[src/rtl/control_master.sv]
`default_nettype none
// ============================================================================
// Module   : control_master
// Purpose  : Avalon-MM master that loads a board image into the chess control
//            slave, starts it, polls for done and streams back the moves.
//            Optional macro CTRL_ACK_CLEAR_EN adds a start-clear/ack write.
// Revision : 1.0 - initial release
// ============================================================================
module control_master #(
   parameter int DATA_WIDTH   = 32,
   parameter int ADDR_WIDTH   = 15,
   parameter int READ_CYCLES  = 3,
   parameter int BOARD_BASE   = 2,
   parameter int RESULT_BASE  = 16,
   parameter int MAX_MOVES    = 69,
   parameter int POLL_TIMEOUT = 4096
) (
   input  logic                    clk,
   input  logic                    reset,
   input  logic                    cmd_start,
   input  logic                    board_wr_en,
   input  logic [2:0]              board_wr_addr,
   input  logic [31:0]             board_wr_data,
   output logic [ADDR_WIDTH-1:0]   master_address,
   output logic                    master_read,
   output logic                    master_write,
   output logic [DATA_WIDTH-1:0]   master_writedata,
   output logic [DATA_WIDTH/8-1:0] master_byteenable,
   input  logic [DATA_WIDTH-1:0]   master_readdata,
   output logic                    res_valid,
   input  logic                    res_ready,
   output logic [31:0]             res_data,
   output logic [6:0]              res_index,
   output logic                    busy,
   output logic                    done,
   output logic                    error,
   output logic [6:0]              move_count
);

   localparam logic [3:0] c_st_idle     = 4'd0;
   localparam logic [3:0] c_st_clr_ctrl = 4'd1;
   localparam logic [3:0] c_st_wr_board = 4'd2;
   localparam logic [3:0] c_st_wr_start = 4'd3;
   localparam logic [3:0] c_st_poll     = 4'd4;
   localparam logic [3:0] c_st_rd_count = 4'd5;
   localparam logic [3:0] c_st_rd_move  = 4'd6;
   localparam logic [3:0] c_st_out      = 4'd7;
   localparam logic [3:0] c_st_finish   = 4'd8;
`ifdef CTRL_ACK_CLEAR_EN
   localparam logic [3:0] c_st_ack      = 4'd9;
   localparam logic [3:0] c_st_end      = c_st_ack;
`else
   localparam logic [3:0] c_st_end      = c_st_finish;
`endif

   localparam int c_phase_w = (READ_CYCLES > 1) ? $clog2(READ_CYCLES) : 1;
   localparam int c_poll_w  = $clog2(POLL_TIMEOUT + 1);
   localparam logic [c_phase_w-1:0] c_last_phase = c_phase_w'(READ_CYCLES - 1);
   localparam logic [c_poll_w-1:0]  c_poll_limit = c_poll_w'(POLL_TIMEOUT);
   localparam logic [6:0]           c_max_moves  = 7'(MAX_MOVES);

   logic [3:0]           r_state;
   logic                 r_gap;
   logic [c_phase_w-1:0] r_phase;
   logic [2:0]           r_row;
   logic [6:0]           r_index;
   logic [c_poll_w-1:0]  r_poll_cnt;
   logic                 r_busy;
   logic                 r_done;
   logic                 r_error;
   logic [6:0]           r_move_count;
   logic [31:0]          r_res_data;
   logic [31:0]          r_board [8];
`ifdef CTRL_ACK_CLEAR_EN
   logic                 r_timeout;
`endif

   logic                  w_is_write;
   logic                  w_is_read;
   logic                  w_strobe;
   logic                  w_last_rd;
   logic [ADDR_WIDTH-1:0] w_addr;
   logic [DATA_WIDTH-1:0] w_wdata;
   logic [6:0]            w_cnt_clamped;
   logic [6:0]            w_index_nxt;
   logic [c_poll_w-1:0]   w_poll_nxt;

   // Bus decode; r_gap marks the mandatory idle cycle before each strobe.
   always_comb begin
      w_is_write = 1'b0;
      w_is_read  = 1'b0;
      w_addr     = '0;
      w_wdata    = '0;
      case (r_state)
         c_st_clr_ctrl: w_is_write = 1'b1;
         c_st_wr_board: begin
            w_is_write = 1'b1;
            w_addr     = ADDR_WIDTH'(BOARD_BASE) + ADDR_WIDTH'(r_row);
            w_wdata    = DATA_WIDTH'(r_board[r_row]);
         end
         c_st_wr_start: begin
            w_is_write = 1'b1;
            w_wdata    = DATA_WIDTH'(1);
         end
         c_st_poll:     w_is_read = 1'b1;
         c_st_rd_count: begin
            w_is_read = 1'b1;
            w_addr    = ADDR_WIDTH'(RESULT_BASE);
         end
         c_st_rd_move: begin
            w_is_read = 1'b1;
            w_addr    = ADDR_WIDTH'(RESULT_BASE + 1) + ADDR_WIDTH'(r_index);
         end
`ifdef CTRL_ACK_CLEAR_EN
         c_st_ack: begin
            w_is_write = 1'b1;
            w_wdata    = DATA_WIDTH'(2);
         end
`endif
         default: ;
      endcase
   end

   assign w_strobe      = (w_is_write | w_is_read) & ~r_gap;
   assign w_last_rd     = (r_phase == c_last_phase);
   assign w_cnt_clamped = (master_readdata[6:0] > c_max_moves) ? c_max_moves : master_readdata[6:0];
   assign w_index_nxt   = r_index + 7'd1;
   assign w_poll_nxt    = r_poll_cnt + c_poll_w'(1);

   assign master_write      = w_is_write & ~r_gap;
   assign master_read       = w_is_read & ~r_gap;
   assign master_address    = w_strobe ? w_addr : '0;
   assign master_writedata  = master_write ? w_wdata : '0;
   assign master_byteenable = '1;
   assign res_valid         = (r_state == c_st_out);
   assign res_data          = r_res_data;
   assign res_index         = r_index;
   assign busy              = r_busy;
   assign done              = r_done;
   assign error             = r_error;
   assign move_count        = r_move_count;

   always_ff @(posedge clk or negedge reset) begin
      if (!reset) begin
         for (int i = 0; i < 8; i++) r_board[i] <= '0;
      end else if (board_wr_en && !r_busy) begin
         r_board[board_wr_addr] <= board_wr_data;
      end
   end

   always_ff @(posedge clk or negedge reset) begin
      if (!reset) begin
         r_state      <= c_st_idle;
         r_gap        <= 1'b0;
         r_phase      <= '0;
         r_row        <= '0;
         r_index      <= '0;
         r_poll_cnt   <= '0;
         r_busy       <= 1'b0;
         r_done       <= 1'b0;
         r_error      <= 1'b0;
         r_move_count <= '0;
         r_res_data   <= '0;
`ifdef CTRL_ACK_CLEAR_EN
         r_timeout    <= 1'b0;
`endif
      end else begin
         case (r_state)
            c_st_idle: begin
               if (cmd_start) begin
                  r_state    <= c_st_clr_ctrl;
                  r_gap      <= 1'b0;
                  r_phase    <= '0;
                  r_row      <= '0;
                  r_index    <= '0;
                  r_poll_cnt <= '0;
                  r_busy     <= 1'b1;
                  r_done     <= 1'b0;
                  r_error    <= 1'b0;
`ifdef CTRL_ACK_CLEAR_EN
                  r_timeout  <= 1'b0;
`endif
               end
            end
            c_st_clr_ctrl: begin
               r_state <= c_st_wr_board;
               r_gap   <= 1'b1;
            end
            c_st_wr_board: begin
               if (r_gap) begin
                  r_gap <= 1'b0;
               end else begin
                  r_gap <= 1'b1;
                  r_row <= r_row + 3'd1;
                  if (r_row == 3'd7) r_state <= c_st_wr_start;
               end
            end
            c_st_wr_start: begin
               if (r_gap) begin
                  r_gap <= 1'b0;
               end else begin
                  r_state <= c_st_poll;
                  r_gap   <= 1'b1;
               end
            end
            c_st_poll: begin
               if (r_gap) begin
                  r_gap <= 1'b0;
               end else if (!w_last_rd) begin
                  r_phase <= r_phase + c_phase_w'(1);
               end else begin
                  r_phase <= '0;
                  r_gap   <= 1'b1;
                  if (master_readdata[1]) begin
                     r_state <= c_st_rd_count;
                  end else begin
                     r_poll_cnt <= w_poll_nxt;
                     if (w_poll_nxt == c_poll_limit) begin
`ifdef CTRL_ACK_CLEAR_EN
                        r_timeout <= 1'b1;
                        r_state   <= c_st_ack;
`else
                        r_error   <= 1'b1;
                        r_busy    <= 1'b0;
                        r_gap     <= 1'b0;
                        r_state   <= c_st_idle;
`endif
                     end
                  end
               end
            end
            c_st_rd_count: begin
               if (r_gap) begin
                  r_gap <= 1'b0;
               end else if (!w_last_rd) begin
                  r_phase <= r_phase + c_phase_w'(1);
               end else begin
                  r_phase      <= '0;
                  r_gap        <= 1'b1;
                  r_move_count <= w_cnt_clamped;
                  r_index      <= '0;
                  r_state      <= (w_cnt_clamped == 7'd0) ? c_st_end : c_st_rd_move;
               end
            end
            c_st_rd_move: begin
               if (r_gap) begin
                  r_gap <= 1'b0;
               end else if (!w_last_rd) begin
                  r_phase <= r_phase + c_phase_w'(1);
               end else begin
                  r_phase    <= '0;
                  r_res_data <= master_readdata[31:0];
                  r_state    <= c_st_out;
               end
            end
            c_st_out: begin
               // The OUT cycle itself is the idle bus cycle before the next read.
               if (res_ready) begin
                  r_index <= w_index_nxt;
                  if (w_index_nxt < r_move_count) begin
                     r_state <= c_st_rd_move;
                  end else begin
                     r_state <= c_st_end;
                     r_gap   <= 1'b1;
                  end
               end
            end
`ifdef CTRL_ACK_CLEAR_EN
            c_st_ack: begin
               if (r_gap) begin
                  r_gap <= 1'b0;
               end else if (r_timeout) begin
                  r_timeout <= 1'b0;
                  r_error   <= 1'b1;
                  r_busy    <= 1'b0;
                  r_state   <= c_st_idle;
               end else begin
                  r_state <= c_st_finish;
               end
            end
`endif
            c_st_finish: begin
               r_gap   <= 1'b0;
               r_done  <= 1'b1;
               r_busy  <= 1'b0;
               r_state <= c_st_idle;
            end
            default: begin
               r_gap   <= 1'b0;
               r_busy  <= 1'b0;
               r_state <= c_st_idle;
            end
         endcase
      end
   end

endmodule
`default_nettype wire

[config.mk]
export PLATFORM = ihp-sg13g2
export DESIGN_NAME = control_master
export DESIGN_NICKNAME = d
export VERILOG_FILES = /design/src/rtl/control_master.sv
export SDC_FILE = /design/constraint.sdc
export NUM_CORES = 1
export LEC_CHECK = 0
export ABC_AREA = 0
export BUFFER_PORTS_ARGS = -buffer_cell sg13g2_buf_2
export CAP_MARGIN = 25
export CORE_UTILIZATION = 50
export CTS_BUF_LIST = sg13g2_buf_16
export DETAILED_ROUTE_END_ITERATION = 16
export PLACE_DENSITY = 0.72
export SYNTH_ARGS = -nofsm -noshare
export SYNTH_HDL_FRONTEND = slang
export SYNTH_SLANG_ARGS = --single-unit
[constraint.sdc]
create_clock -name clk -period 3 [get_ports clk]
set_clock_uncertainty 0.05 [all_clocks]
set_input_delay 0.75 -clock clk [delete_from_list [all_inputs] [get_ports clk]]
set_output_delay 0.75 -clock clk [all_outputs]
set_load 0.05 [all_outputs]
[ihp-sg13g2_excerpts/config.mk]
# Excerpt of ihp-sg13g2/config.mk
# A value set with ?= is a default, which the design's own settings replace.
export DONT_USE_CELLS += \
sg13g2_lgcp_1 \
sg13g2_sighold \
sg13g2_slgcp_1 \
sg13g2_dfrbp_2
export MIN_ROUTING_LAYER    ?= Metal2
export MAX_ROUTING_LAYER    ?= Metal5
[ihp-sg13g2_excerpts/tech.lef]
# Excerpt of ihp-sg13g2/lef/sg13g2_tech.lef
LAYER Metal1
  TYPE ROUTING ;
  DIRECTION HORIZONTAL ;
  PITCH 0.42 ;
  WIDTH 0.16 ;
END Metal1
LAYER Metal2
  TYPE ROUTING ;
  DIRECTION VERTICAL ;
  PITCH 0.48 ;
  WIDTH 0.20 ;
END Metal2
LAYER Metal3
  TYPE ROUTING ;
  DIRECTION HORIZONTAL ;
  PITCH 0.42 ;
  WIDTH 0.20 ;
END Metal3
LAYER Metal4
  TYPE ROUTING ;
  DIRECTION VERTICAL ;
  PITCH 0.48 ;
  WIDTH 0.20 ;
END Metal4
LAYER Metal5
  TYPE ROUTING ;
  DIRECTION HORIZONTAL ;
  PITCH 0.42 ;
  WIDTH 0.20 ;
END Metal5
# Excerpt of ihp-sg13g2/lef/sg13g2_stdcell.lef
SITE CoreSite
  CLASS CORE ;
  SIZE 0.48 BY 3.78 ;
END CoreSite
[ihp-sg13g2_excerpts/setRC.tcl]
# Excerpt of ihp-sg13g2/setRC.tcl
# kohm/um and pF/um, for estimates until the routed wires are extracted.
set_layer_rc -layer Metal2 -resistance 2.53519E-03 -capacitance 1.69121E-04
set_layer_rc -layer Metal3 -resistance 1.54329E-03 -capacitance 1.82832E-04
set_layer_rc -layer Metal4 -resistance 6.31424E-04 -capacitance 1.66454E-04
set_layer_rc -layer Metal5 -resistance 6.84051E-04 -capacitance 8.57431E-05
set_wire_rc -signal -resistance 2.07259E-03 -capacitance 1.73072E-04
set_wire_rc -clock -resistance 2.48603E-03 -capacitance 1.44812E-04
[ihp-sg13g2_excerpts/cells.lib]
/* Parts of the Liberty data used for synthesis and timing (excerpt, values as in the source). It
   holds, for a selection of cell families, the type with the most instances after synthesis of the
   first run. It also covers part of the worst setup path after layout of the first run. Some of
   that path's arcs have their delay table, with only the index points near the path's slews and
   loads. Of an arc's conditions, only those that set its delay on the path are kept. Everything
   else is left out. */
/* ihp-sg13g2/lib/sg13g2_stdcell_typ_1p20V_25C.lib */
library (sg13g2_stdcell_typ_1p20V_25C) {
  delay_model : table_lookup;
  capacitive_load_unit (1,pf);
  leakage_power_unit : "1pW";
  time_unit : "1ns";
  voltage_unit : "1V";
  nom_temperature : 25;
  nom_voltage : 1.2;
  operating_conditions (sg13g2_stdcell_typ_1p20V_25C) {
    process : 1;
    temperature : 25;
    voltage : 1.2;
  }
  lu_table_template (TIMING_DELAY_7x7ds1) {
    variable_1 : input_net_transition;
    variable_2 : total_output_net_capacitance;
  }
  cell (sg13g2_a21oi_1) {
    area : 9.072;
    pin (Y) {
      direction : "output";
      function : "!((A1*A2)+B1)";
      timing () {
        related_pin : "A1";
        timing_sense : negative_unate;
        timing_type : combinational;
        cell_fall (TIMING_DELAY_7x7ds1) {
          index_1 ("0.0186, 0.0966, 0.174");
          index_2 ("0.001, 0.0234");
          values ( \
            "0.0394872, 0.134277", \
            "0.0686326, 0.176287", \
            "0.0868663, 0.213236" \
          );
        }
      }
    }
    pin (A1) {
      direction : "input";
      capacitance : 0.00301392;
    }
    pin (A2) {
      direction : "input";
      capacitance : 0.00304949;
    }
    pin (B1) {
      direction : "input";
      capacitance : 0.00287829;
    }
  }
  cell (sg13g2_buf_1) {
    area : 7.2576;
    cell_leakage_power : 110.317;
    pin (X) {
      direction : "output";
      function : "A";
    }
    pin (A) {
      direction : "input";
      capacitance : 0.00226339;
    }
  }
  cell (sg13g2_buf_2) {
    area : 9.072;
    pin (X) {
      direction : "output";
      function : "A";
      timing () {
        related_pin : "A";
        timing_sense : positive_unate;
        timing_type : combinational;
        cell_fall (TIMING_DELAY_7x7ds1) {
          index_1 ("0.0186, 0.0966");
          index_2 ("0.0468, 0.078");
          values ( \
            "0.122568, 0.157706", \
            "0.160149, 0.195372" \
          );
        }
      }
    }
    pin (A) {
      direction : "input";
      capacitance : 0.00261926;
    }
  }
  cell (sg13g2_buf_8) {
    area : 23.5872;
    pin (X) {
      direction : "output";
      function : "A";
      timing () {
        related_pin : "A";
        timing_sense : positive_unate;
        timing_type : combinational;
        cell_rise (TIMING_DELAY_7x7ds1) {
          index_1 ("0.174, 0.3294, 0.6408");
          index_2 ("0.001, 0.1872");
          values ( \
            "0.118276, 0.194256", \
            "0.153844, 0.234287", \
            "0.202884, 0.292883" \
          );
        }
      }
    }
    pin (A) {
      direction : "input";
      capacitance : 0.00856578;
    }
  }
  cell (sg13g2_dfrbpq_1) {
    area : 48.9888;
    cell_leakage_power : 510.516;
    pin (Q) {
      direction : "output";
      function : "IQ";
      timing () {
        related_pin : "CLK";
        timing_sense : non_unate;
        timing_type : rising_edge;
        cell_rise (TIMING_DELAY_7x7ds1) {
          index_1 ("0.0186, 0.0966");
          index_2 ("0.039, 0.0648");
          values ( \
            "0.264872, 0.336742", \
            "0.303134, 0.374646" \
          );
        }
      }
    }
    pin (CLK) {
      direction : "input";
      capacitance : 0.00276968;
    }
    pin (D) {
      direction : "input";
      capacitance : 0.00141962;
    }
    pin (RESET_B) {
      direction : "input";
      capacitance : 0.00508666;
    }
    ff (IQ,IQN) {
      clear : "RESET_B'";
      clocked_on : "CLK";
      next_state : "D";
    }
  }
  cell (sg13g2_mux2_1) {
    area : 18.144;
    cell_leakage_power : 246.339;
    pin (X) {
      direction : "output";
      function : "(!S*A0)+(S*A1)";
    }
    pin (A0) {
      direction : "input";
      capacitance : 0.00278055;
    }
    pin (A1) {
      direction : "input";
      capacitance : 0.00288461;
    }
    pin (S) {
      direction : "input";
      capacitance : 0.00505031;
    }
  }
  cell (sg13g2_mux4_1) {
    area : 38.1024;
    pin (X) {
      direction : "output";
      function : "(A0*(!S0*!S1))+(A1*(S0*!S1))+(A2*(!S0*S1))+(A3*(S0*S1))";
      timing () {
        related_pin : "S0";
        timing_sense : negative_unate;
        timing_type : combinational;
        when : "(A2 * !A3 * S1)";
        cell_fall (TIMING_DELAY_7x7ds1) {
          index_1 ("0.3294, 0.6408");
          index_2 ("0.001, 0.0234");
          values ( \
            "0.296848, 0.377372", \
            "0.352369, 0.433161" \
          );
        }
      }
    }
    pin (A0) {
      direction : "input";
      capacitance : 0.0027824;
    }
    pin (A1) {
      direction : "input";
      capacitance : 0.00275974;
    }
    pin (A2) {
      direction : "input";
      capacitance : 0.00278105;
    }
    pin (A3) {
      direction : "input";
      capacitance : 0.00284281;
    }
    pin (S0) {
      direction : "input";
      capacitance : 0.00824878;
    }
    pin (S1) {
      direction : "input";
      capacitance : 0.00501805;
    }
  }
  cell (sg13g2_nand2_1) {
    area : 7.2576;
    pin (Y) {
      direction : "output";
      function : "!(A*B)";
      timing () {
        related_pin : "B";
        timing_sense : negative_unate;
        timing_type : combinational;
        cell_rise (TIMING_DELAY_7x7ds1) {
          index_1 ("0.0186, 0.0966, 0.174");
          index_2 ("0.001, 0.0234");
          values ( \
            "0.0264791, 0.090237", \
            "0.0522366, 0.133473", \
            "0.0659379, 0.1681" \
          );
        }
      }
    }
    pin (A) {
      direction : "input";
      capacitance : 0.00288593;
    }
    pin (B) {
      direction : "input";
      capacitance : 0.00297812;
    }
  }
}
Cells and area after synthesis of the first run, for the excerpt's cell types --
Cells by type:
- dfrbpq_1 | number 328, total area 16068.3 um^2
- mux2_1 | number 299, total area 5425.1 um^2
- buf_1 | number 109, total area 791.1 um^2
- nand2_1 | number 94, total area 682.2 um^2
- mux4_1 | number 62, total area 2362.3 um^2
- a21oi_1 | number 57, total area 517.1 um^2
- buf_2 | number 13, total area 117.9 um^2
- buf_8 | number 8, total area 188.7 um^2
- other types (29) | number 248, total area 2345.8 um^2
- all cells | number 1218, total area 28498.6 um^2

Cell delays on the worst setup path of the routed design of the first run --
Extracted parasitics: loads include the wires, and delays are computed at the effective capacitance, not at the whole load.
Start of the path: path kind register to output, launch clock arrival 0.2645 ns
Arcs:
- dfrbpq_1 | pins CLK to Q, edges rise to rise, input wire delay 0.0000 ns, input slew 0.0242 ns, fanout 6, load 0.0504 pF, arc delay 0.2987 ns, arrival at the output 0.5632 ns
- buf_8 | pins A to X, edges rise to rise, input wire delay 0.0007 ns, input slew 0.2085 ns, fanout 8, load 0.0692 pF, arc delay 0.1538 ns, arrival at the output 0.7177 ns
- buf_1 | pins A to X, edges rise to rise, input wire delay 0.0016 ns, input slew 0.0526 ns, fanout 8, load 0.1066 pF, arc delay 0.3598 ns, arrival at the output 1.0790 ns
- mux4_1 | pins S0 to X, edges rise to fall, input wire delay 0.0015 ns, input slew 0.4358 ns, fanout 1, load 0.0046 pF, arc delay 0.3288 ns, arrival at the output 1.4094 ns
- nand2_1 | pins B to Y, edges fall to rise, input wire delay 0.0000 ns, input slew 0.0511 ns, fanout 1, load 0.0106 pF, arc delay 0.0675 ns, arrival at the output 1.4769 ns
- a21oi_1 | pins A1 to Y, edges rise to fall, input wire delay 0.0002 ns, input slew 0.0727 ns, fanout 1, load 0.0039 pF, arc delay 0.0733 ns, arrival at the output 1.5504 ns
- buf_2 | pins A to X, edges fall to fall, input wire delay 0.0000 ns, input slew 0.0688 ns, fanout 1, load 0.0539 pF, arc delay 0.1542 ns, arrival at the output 1.7046 ns
End of the path: arrival 1.7055 ns, required time 2.2000 ns, path slack 0.4945 ns

==> results of run 1 <==
placed cells by master, fill, tap and decap left out, types with 40 or more instances in the layout:
| cell | n |
|---|---|
| a21oi_1 | 57 |
| nand2_1 | 94 |
| mux4_1 | 62 |
| buf_1 | 130 |
| nor2_1 | 40 |
| buf_2 | 187 |
| mux2_1 | 299 |
| o21ai_1 | 62 |
| dfrbpq_1 | 328 |
| buf_16 | 57 |
stage by stage:
step / total power, uW / worst slack [ns] / util [%] / hold WS, ns / instance area [um2]
floorplan: 12650 / 0.7397 / - / 0.2178 / 28560
global placement: 13650 / 0.6796 / 54.01 / 0.2294 / 30130
detailed placement: 13760 / 0.6394 / 54.01 / 0.2427 / 30130
CTS: 17840 / 0.4512 / 58.64 / 0.2507 / 32720
global route: 18430 / 0.3382 / 58.64 / 0.2628 / 32720
finish: 17820 / 0.4945 / 58.64 / 0.2470 / 32720
final cells by class:
type                       count  share of cell area, %
clock buffer                  57                  7.902
inverter                      18                 0.2995
tie                           11                 0.2440
sequential                   328                  49.11
multi-input combinational    736                  34.12
timing repair buffer         321                  8.329
report_power, final:
| group | internal (uW) | switching [uW] |
|---|---|---|
| clock network | 2760 | 1310 |
| registers | 8590 | 709 |
| logic | 2380 | 2070 |
worst max-delay path, stage by stage, from the launching register on:
cell and delay, ns:
dfrbpq_1 0.30, buf_8 0.15, buf_1 0.36, mux4_1 0.33, nand2_1 0.07, a21oi_1 0.07, buf_2 0.15
routing by layer:
| layer | vias up | global-route usage (%) | part of all wire [%] |
|---|---|---|---|
| Metal5 | - | 0 | 0.011 |
| Metal1 | 5137 | - | - |
| Metal4 | 2 | 0.09072 | 1.6 |
| Metal2 | 4846 | 21.66 | 51 |
| Metal3 | 141 | 15.70 | 47 |
path summary, 6_finish.rpt:
kind | start | to | depth (start not counted)
setup / recovery | r_row[0]$_DFFE_PN0P_ | master_writedata[24] | 6
hold / removal | r_poll_cnt[5]$_DFFE_PN0P_ | r_poll_cnt[5]$_DFFE_PN0P_ | 1
setup reg to reg | r_row[0]$_DFFE_PN0P_ | r_state[2]$_DFFE_PN0P_ | 8
hold reg to reg | r_poll_cnt[5]$_DFFE_PN0P_ | r_poll_cnt[5]$_DFFE_PN0P_ | 1
max in group asynchronous | reset | r_board[53]$_DFFE_PN0P_ | 5
min in group asynchronous | reset | r_board[135]$_DFFE_PN0P_ | 1
cells by family (layout without fill, tap and decap cells):
kind of cell	count (synthesis)	count (layout)	synth area share (%)
compound gates	137	137	4.602
buf+inv	152	396	4.399
flops	328	328	56.38
other cells	2	11	0.05093
simple gates	230	230	6.812
xor+xnor	7	7	0.3565
mux	362	362	27.40
registers in the layout, indices dropped and copies added (netlist names):
signal      cells
res_data       32
move_count      7
error           1
r_state         4
r_gap           1
done            1
busy            1
r_poll_cnt     13
r_board       256
r_phase         2
r_row           3
res_index       7
==> metrics.md, run 1 <==
| Metric | Value |
|---|---|
| RSZ-0062 raised after global routing | `false` |
| Sequential fraction of the synthesis area | `56.38%` |
| Synth Flop Type | `dfrbpq_1` |
| Worst setup EP type | `output pin` |
| Worst Hold Class | `reg -> reg` |
| Largest area contributor in the netlist | `dfrbpq_1` |
| Synth top area share | `56.38%` |
| # diodes | `0` |
| Overflow after GRT | `0` |
| Iteration-0 DRC Markers | `400` |
| Initial DRT Pass Iterations | `5` |
| Clk slew on worst S/H paths | `0.02 ns` |
| Worst-Margin Slew | `0.5666 ns` |
| DRC | `0` |
| Peak supply drop | `0.008734 V` |
| Starting Density | `51.08%` |
| Synth-to-layout area growth | `14.81%` |
| Most frequent cell after synthesis | `dfrbpq_1` |
| Initial antenna violation count | `0` |
| Layout Nets | `1538` |
| WP data arrival | `1.71 ns` |
| Pwr dens | `544.7 mW/mm2` |
| Metal3 WL post-DR | `25570 um` |
| Max Freq | `399.1 MHz` |
| # resized after CTS | `0` |
| First-pass GRT wire length | `82560 um` |
| Leak pwr | `1.689 uW` |
| Clock Tree Buf Depth | `3` |
| Pins over their fanout limit | `0` |
| Via count of the first global-routing pass | `11.05k` |
| Post-Route WL | `54050 um` |
| Max transition margin | `77.40%` |
| TNS Setup | `0 ns` |
| # Taps | `0` |
| Max Slew Vio Count | `0` |
| Fin cells | `1471` |
| Crit-path max FO | `8` |
| Placed Cells incl. Taps | `1414` |
| Site Rows | `62` |
| Multi-input logic area | `0.01116 mm2` |
| Final worst path period share | `83.52%` |
| Period minus WS final | `2.506 ns` |
| Pin count of the biggest net entering global routing | `9` |
| FF+latch area | `0.01607 mm2` |
| Synth unique cells | `37` |
| Seq cells post-synth | `328` |
| Final setup fails | `0` |
| Startpoint Class | `register` |
| Synth top area cells | `dfrbpq_1 56%, mux2_1 19%, mux4_1 8.3%, buf_1 2.8%, nand2_1 2.4%` |
| TritonCTS buffer count | `50` |
| DP HPWL | `40090 um` |
| Share of cells above drive strength 1 | `17.34%` |
| Post-route ant nets | `0` |
| Maxcap violations | `0` |
| Total GRT Usage | `9.222%` |
| Synth warn | `1` |
| Metal2 wire length | `27610 um` |
| Layout fillers | `2658` |
| Post-DR vias/cell | `6.884` |
| CORE AREA | `0.05580 mm2` |
| Syn avg cell area | `23.40 um2` |
| H-tree depth | `3` |
| DR WL Metal4 | `865 um` |
| Routability congestion estimate | `0.5495` |
| Vias | `10.13k` |
| CTS root buf | `buf_16` |
| Synth top cells by count | `328 x dfrbpq_1, 299 x mux2_1, 109 x buf_1` |
| Port buffer count | `163` |
| Worst skew pair latency | `0.27 ns` |
| Wire length per cell | `36.74 um` |
| Status | `completed` |
| Die area | `0.07493 mm2` |
| Hold Buf Count CTS | `0` |
| Post-synthesis cell count | `1218` |
| # IOs | `175` |
| Die Ht | `273.7 um` |
| Clock sink total | `328` |
| CTS tree | `done` |
| Overall die width | `273.7 um` |
| Mapped Area | `0.02850 mm2` |
| R2R Setup Slk | `1.01 ns` |
| Crit path required time | `2.20 ns` |
| # Post-CTS Setup Buffers | `0` |
| Final Hold Vio Count | `0` |
| Kind of critical path | `reg -> out` |
Power figures use the tool's default switching activity.
==> run 2, diff against run 1 <==
--- a/config.mk
+++ b/config.mk
@@ -11,7 +11,7 @@
 export CORE_UTILIZATION = 50
 export CTS_BUF_LIST = sg13g2_buf_16
 export DETAILED_ROUTE_END_ITERATION = 16
-export PLACE_DENSITY = 0.72
+export PLACE_DENSITY = 0.74
 export SYNTH_ARGS = -nofsm -noshare
 export SYNTH_HDL_FRONTEND = slang
 export SYNTH_SLANG_ARGS = --single-unit
==> constraint.sdc (replaced) <==
create_clock -name clk -period 2.2 [get_ports clk]
set_clock_uncertainty 0.05 [all_clocks]
set_input_delay 0.55 -clock clk [delete_from_list [all_inputs] [get_ports clk]]
set_output_delay 0.55 -clock clk [all_outputs]
set_load 0.05 [all_outputs]
==> run 2 against run 1 <==
  * Via count is 0.40% higher
  * Critical path depth unchanged
  * Die area stayed put
  * Utilization rose by 0.63 points
  * Global-route usage down 0.090 points
  * Worst setup slack worse by 0.37 ns
  * Critical path type unchanged
  * Critical endpoint is now master_writedata[13]
  * Highest routed layer is now Metal4
==> metrics.md, run 2 (same netlist as run 1, synthesis figures left out) <==
| Metric | Value |
|---|---|
| Status | `completed` |
| Total power | `24380 uW` |
| DRC | `0` |
| Biggest register | `r_board` |
| WP data arrival | `1.48 ns` |
| Max Slew Vio Count | `0` |
| Initial DRT Pass Iterations | `4` |
| Layout Nets | `1558` |
| Post-route ant nets | `0` |
| Final setup fails | `0` |
| Starting Density | `51.08%` |
| Maxcap violations | `0` |
| Worst setup EP type | `output pin` |
| First-pass GRT wire length | `82030 um` |
| RSZ-0062 raised after global routing | `false` |
| Leading cell type in the layout, fill and taps excluded | `dfrbpq_1` |
| Pin count of the biggest net entering global routing | `9` |
| Commonest cells after routing, fill and taps aside | `327 x dfrbpq_1, 299 x mux2_1, 203 x buf_2` |
| Wire length per cell | `35.83 um` |
| DP HPWL | `39750 um` |
| Worst-Margin Slew | `0.4979 ns` |
| Iteration-0 DRC Markers | `451` |
| Clk slew on worst S/H paths | `0.02 ns` |
| Worst skew pair latency | `0.27 ns` |
| Crit-path max FO | `6` |
| Max Freq | `481.9 MHz` |
| CTS tree | `done` |
| # IOs | `175` |
| Startpoint Class | `register` |
| Initial antenna violation count | `0` |
| Final worst path period share | `94.33%` |
| Port buffer count | `163` |
| Period minus WS final | `2.075 ns` |
| Pins over their fanout limit | `0` |
| Via count of the first global-routing pass | `11.08k` |
| Die area | `0.07493 mm2` |
| Vias | `10.17k` |
| Metal3 WL post-DR | `24930 um` |
| CORE AREA | `0.05580 mm2` |
| Share of cells above drive strength 1 | `19.79%` |
| Kind of critical path | `reg -> out` |
| Peak supply drop | `0.006488 V` |
| R2R Setup Slk | `0.32 ns` |
| Site Rows | `62` |
| TNS Setup | `0 ns` |
| Metal2 wire length | `27680 um` |
| Clock sink total | `328` |
| Max transition margin | `80.14%` |
| Final Hold Vio Count | `0` |
| Share of total power in the clock network | `22.9%` |
| Multi-input logic area | `0.01121 mm2` |
| DR WL Metal4 | `818 um` |
| Leak pwr | `1.681 uW` |
| Worst Hold Class | `reg -> reg` |
| Synth-to-layout area growth | `16.04%` |
| Cell internal pwr | `18790 uW` |
| TritonCTS buffer count | `50` |
| Switching power | `5580 uW` |
| Overflow after GRT | `0` |
| H-tree depth | `3` |
| # Taps | `0` |
| FF+latch area | `0.01607 mm2` |
| Total GRT Usage | `9.132%` |
| Layout fillers | `2604` |
| Fin util | `59.27%` |
| Overall die width | `273.7 um` |
| # diodes | `0` |
| CTS root buf | `buf_16` |
| Post-DR vias/cell | `6.818` |
| Comb pwr share | `25.2%` |
| Die Ht | `273.7 um` |
| Routability congestion estimate | `0.5505` |
| Clock Tree Buf Depth | `3` |
| Post-Route WL | `53430 um` |
| Crit path required time | `1.60 ns` |
| Max reg flops | `256` |
| Reg power frac | `51.9%` |
| Pwr dens | `737.1 mW/mm2` |
| Sw Ratio | `22.89%` |
[run 2: cell types whose count changed in the layout (fill, tap and decap cells not counted), sizes merged]
cell / previous run / this run
buf: 378 / 398
[run 2: worst max-delay path, stage by stage (launching register included)]
cell,delay [ns]
dfrbpq_1,0.22
buf_2,0.18
buf_1,0.23
mux4_1,0.29
nand2_1,0.06
a21oi_1,0.08
buf_2,0.15
[run 2: per-layer routing]
layer / share of wire, % / GRT usage [%] / up-vias
Metal2: 52 / 21.93 / 4838
Metal4: 1.5 / 0.01701 / 0
Metal5: 0 / 0 / -
Metal3: 47 / 15.22 / 144
Metal1: - / - / 5184
[run 2: cell type report]
| cell class | instances | share of cell area (%) |
|---|---|---|
| sequential | 328 | 48.60 |
| multi-input combinational | 736 | 33.89 |
| timing repair buffer | 341 | 9.157 |
| clock buffer | 57 | 7.818 |
| inverter | 18 | 0.3018 |
| tie | 11 | 0.2414 |
[run 2: per-stage QoR]
stage                     setup slack, ns  hold WS, ns  std cells  instance area [um2]
after global placement             0.3082       0.2294       1434                30380
after global routing             0.008241       0.2629       1491                33070
after floorplan                    0.1397       0.2178       1227                28560
final                              0.1248       0.2428       1491                33070
after CTS                        0.008487       0.2448       1491                32980
after detailed placement           0.2368       0.2378       1434                30380
[run 2: repair_timing]
action / in CTS / in global routing
endpoints found under the hold margin: 0 / 0
hold buffers: 0 / 0
gates resized for setup: 4 / 20
setup buffers: 0 / 0
gates cloned: 0 / 0
endpoints found under the setup margin: 4 / 25
[run 2: power by group through the flow]
stage	combinational, uW	clock (uW)	sequential [uW]
6_report	6140	5570	12700
5_1_grt	6550	5800	12900
4_1_cts	6120	5600	12700
3_5_place_dp	6050	0	12700
3_3_place_gp	5960	0	12600
2_1_floorplan	4320	0	12900
[run 2: worst paths after layout]
check / start / to / cells past startpoint
worst max-delay path: r_row[0]$_DFFE_PN0P_ / master_writedata[13] / 6
worst min-delay path: r_poll_cnt[5]$_DFFE_PN0P_ / r_poll_cnt[5]$_DFFE_PN0P_ / 1
worst max register to register: r_state[1]$_DFFE_PN0P_ / res_index[4]$_DFFE_PN0P_ / 8
worst min register to register: r_poll_cnt[5]$_DFFE_PN0P_ / r_poll_cnt[5]$_DFFE_PN0P_ / 1
max in group asynchronous: reset / res_index[0]$_DFFE_PN0P_ / 4
min in group asynchronous: reset / r_row[1]$_DFFE_PN0P_ / 2
==> run 3, diff against run 2 <==
--- a/config.mk
+++ b/config.mk
@@ -11,6 +11,7 @@
 export CORE_UTILIZATION = 50
 export CTS_BUF_LIST = sg13g2_buf_16
 export DETAILED_ROUTE_END_ITERATION = 16
+export GPL_TIMING_DRIVEN = 0
 export PLACE_DENSITY = 0.74
 export SYNTH_ARGS = -nofsm -noshare
 export SYNTH_HDL_FRONTEND = slang
==> constraint.sdc (replaced) <==
create_clock -name clk -period 1.9 [get_ports clk]
set_clock_uncertainty 0.05 [all_clocks]
set_input_delay 0.475 -clock clk [delete_from_list [all_inputs] [get_ports clk]]
set_output_delay 0.475 -clock clk [all_outputs]
set_load 0.05 [all_outputs]
==> run 3 against run 2 <==
  * The run now ends with setup timing unresolved
  * First-iteration DRC count rose by 23%
  * Cell count rose by 6.0%
  * Sequential power rose by 16%
  * Largest cell class unchanged
==> metrics.md, run 3 (same netlist as run 1, synthesis figures left out) <==
| Metric | Value |
|---|---|
| Clock Tree Buf Depth | `3` |
| Worst setup EP type | `output pin` |
| Crit-path cells | `buf_2, buf_4, buf_1, buf_4, nand2_1, a21oi_2, buf_8` |
| Fin cells | `1580` |
| Total GRT Usage | `10.18%` |
| Buf/Inv on CP | `5` |
| Site Rows | `62` |
| # IOs | `175` |
| Overall die width | `273.7 um` |
| First-pass GRT wire length | `90350 um` |
| Synth-to-layout area growth | `24.37%` |
| CORE AREA | `0.05580 mm2` |
| Max reg flops | `256` |
| Clk slew on worst S/H paths | `0.02 ns` |
| Post-DR vias/cell | `6.969` |
| Startpoint Class | `register` |
| Pin count of the biggest net entering global routing | `9` |
| Iteration-0 DRC Markers | `555` |
| Layout Nets | `1647` |
| DP HPWL | `42590 um` |
| Critical path's slowest cell | `dfrbpq_1` |
| Vias | `11.01k` |
| Post-route ant nets | `0` |
| Max Slew Vio Count | `0` |
| TritonCTS buffer count | `50` |
| Crit-path max FO | `8` |
| # diodes | `0` |
| Die Ht | `273.7 um` |
| Max Used Layer | `Metal5` |
| DRC | `0` |
| Commonest cells after routing, fill and taps aside | `320 x dfrbpq_1, 299 x mux2_1, 213 x buf_1` |
| Biggest register | `r_board` |
| Initial DRT Pass Iterations | `4` |
| Overflow after GRT | `0` |
| Die area | `0.07493 mm2` |
| Routability congestion estimate | `0.5549` |
| Metal2 wire length | `31370 um` |
| Final worst path period share | `101.3%` |
| Worst-Margin Slew | `0.3926 ns` |
| Initial antenna violation count | `0` |
| Peak supply drop | `0.008257 V` |
| # Taps | `0` |
| Final setup fails | `1` |
| Post-DP Area | `0.03063 mm2` |
| Hold Buf Count CTS | `0` |
| CTS root buf | `buf_16` |
| H-tree depth | `3` |
| Kind of critical path | `reg -> out` |
| Placed Cells incl. Taps | `1478` |
| Final Hold Vio Count | `0` |
| Leak pwr | `1.602 uW` |
| Port buffer count | `126` |
| Share of cells above drive strength 1 | `21.90%` |
| Clock sink total | `328` |
| DR WL Metal4 | `1953 um` |
| CTS tree | `done` |
| Cell family with most CP delay | `buffers and inverters` |
| Post-layout instance area | `0.03544 mm2` |
| Worst Hold Class | `reg -> reg` |
| Leading cell type in the layout, fill and taps excluded | `dfrbpq_1` |
| Total power | `29990 uW` |
| Starting Density | `51.08%` |
| RSZ-0062 raised after global routing | `true` |
| Maxcap violations | `0` |
| Post-Route WL | `60510 um` |
| Via count of the first global-routing pass | `11.62k` |
| Max transition margin | `84.34%` |
| Worst Slack Setup Final | `-0.02413 ns` |
| Worst skew pair latency | `0.27 ns` |
| CP peak stage delay | `0.18 ns` |
| WP data arrival | `1.40 ns` |
| Crit path required time | `1.37 ns` |
| R2R Setup Slk | `0.03 ns` |
| Cell repeated most along the worst path | `buf_4` |
| Failing checks | `setup timing` |
| Pwr dens | `846.0 mW/mm2` |
| Wire length per cell | `38.30 um` |
| Period minus WS final | `1.924 ns` |
| Max Freq | `519.7 MHz` |
| Pins over their fanout limit | `0` |
| Metal3 WL post-DR | `27190 um` |
| TNS Setup | `-0.02413 ns` |
| Status | `finished with violations` |
[run 3: where the power goes]
part	switching, uW	internal (uW)
Clock	2140	4360
Combinational	3890	4940
Sequential	1090	13600
Total	7110	22900
[run 3: stage by stage]
step | hold WS, ns | setup WS (ns) | util [%]
2_1_floorplan | 0.2178 | 0.06340 | -
3_5_place_dp | 0.2391 | -0.7501 | 54.89
6_report | 0.2466 | -0.02413 | 63.52
5_1_grt | 0.2695 | -0.1146 | 63.52
4_1_cts | 0.2499 | -0.02130 | 62.77
3_3_place_gp | 0.2314 | -2.909 | 53.26
[run 3: per-layer routing]
metal,vias up,global-route usage [%]
Metal1,5381,-
Metal4,2,0.4252
Metal3,279,16.54
Metal5,-,0
Metal2,5349,24.57
[run 3: worst paths after layout]
path / cells past startpoint / to / start
setup reg to reg: 21 / res_index[2]$_DFFE_PN0P_ / res_index[2]$_DFFE_PN0P_
min in group asynchronous: 3 / res_data[8]$_DFFE_PN0P_ / reset
max in group asynchronous: 6 / r_board[32]$_DFFE_PN0P_ / reset
hold reg to reg: 2 / error$_DFFE_PN0P_ / error$_DFFE_PN0P_
setup / recovery: 7 / master_writedata[3] / r_row[1]$_DFFE_PN0P_
hold / removal: 2 / error$_DFFE_PN0P_ / error$_DFFE_PN0P_
[run 3: cell type report]
cell class	count	area (um2)
fillers	2414	20350
tie cells	11	79.83
inverters	18	103.4
plain buffers	126	1354
repair buffers	304	3798
flip-flops and latches	328	16080
clock buffers	57	2586
multi-input cells	736	11440
[run 3: worst register-to-register path: stages (launching register included)]
cell      delay (ns)
dfrbpq_1        0.19
buf_8           0.09
inv_1           0.06
xnor2_1         0.13
buf_1           0.09
buf_1           0.07
buf_1           0.06
buf_1           0.07
buf_2           0.07
buf_1           0.07
buf_1           0.06
buf_1           0.07
buf_1           0.06
buf_1           0.06
buf_1           0.06
buf_1           0.07
buf_1           0.06
buf_1           0.06
buf_1           0.07
buf_1           0.06
buf_1           0.06
o21ai_1         0.09
[run 3: what timing repair did]
action                                  CTS  global route
setup buffers                            34            21
resized for setup                       255            46
pin swaps                                13            13
endpoints found under the setup margin   73           117
endpoints found under the hold margin     0             0
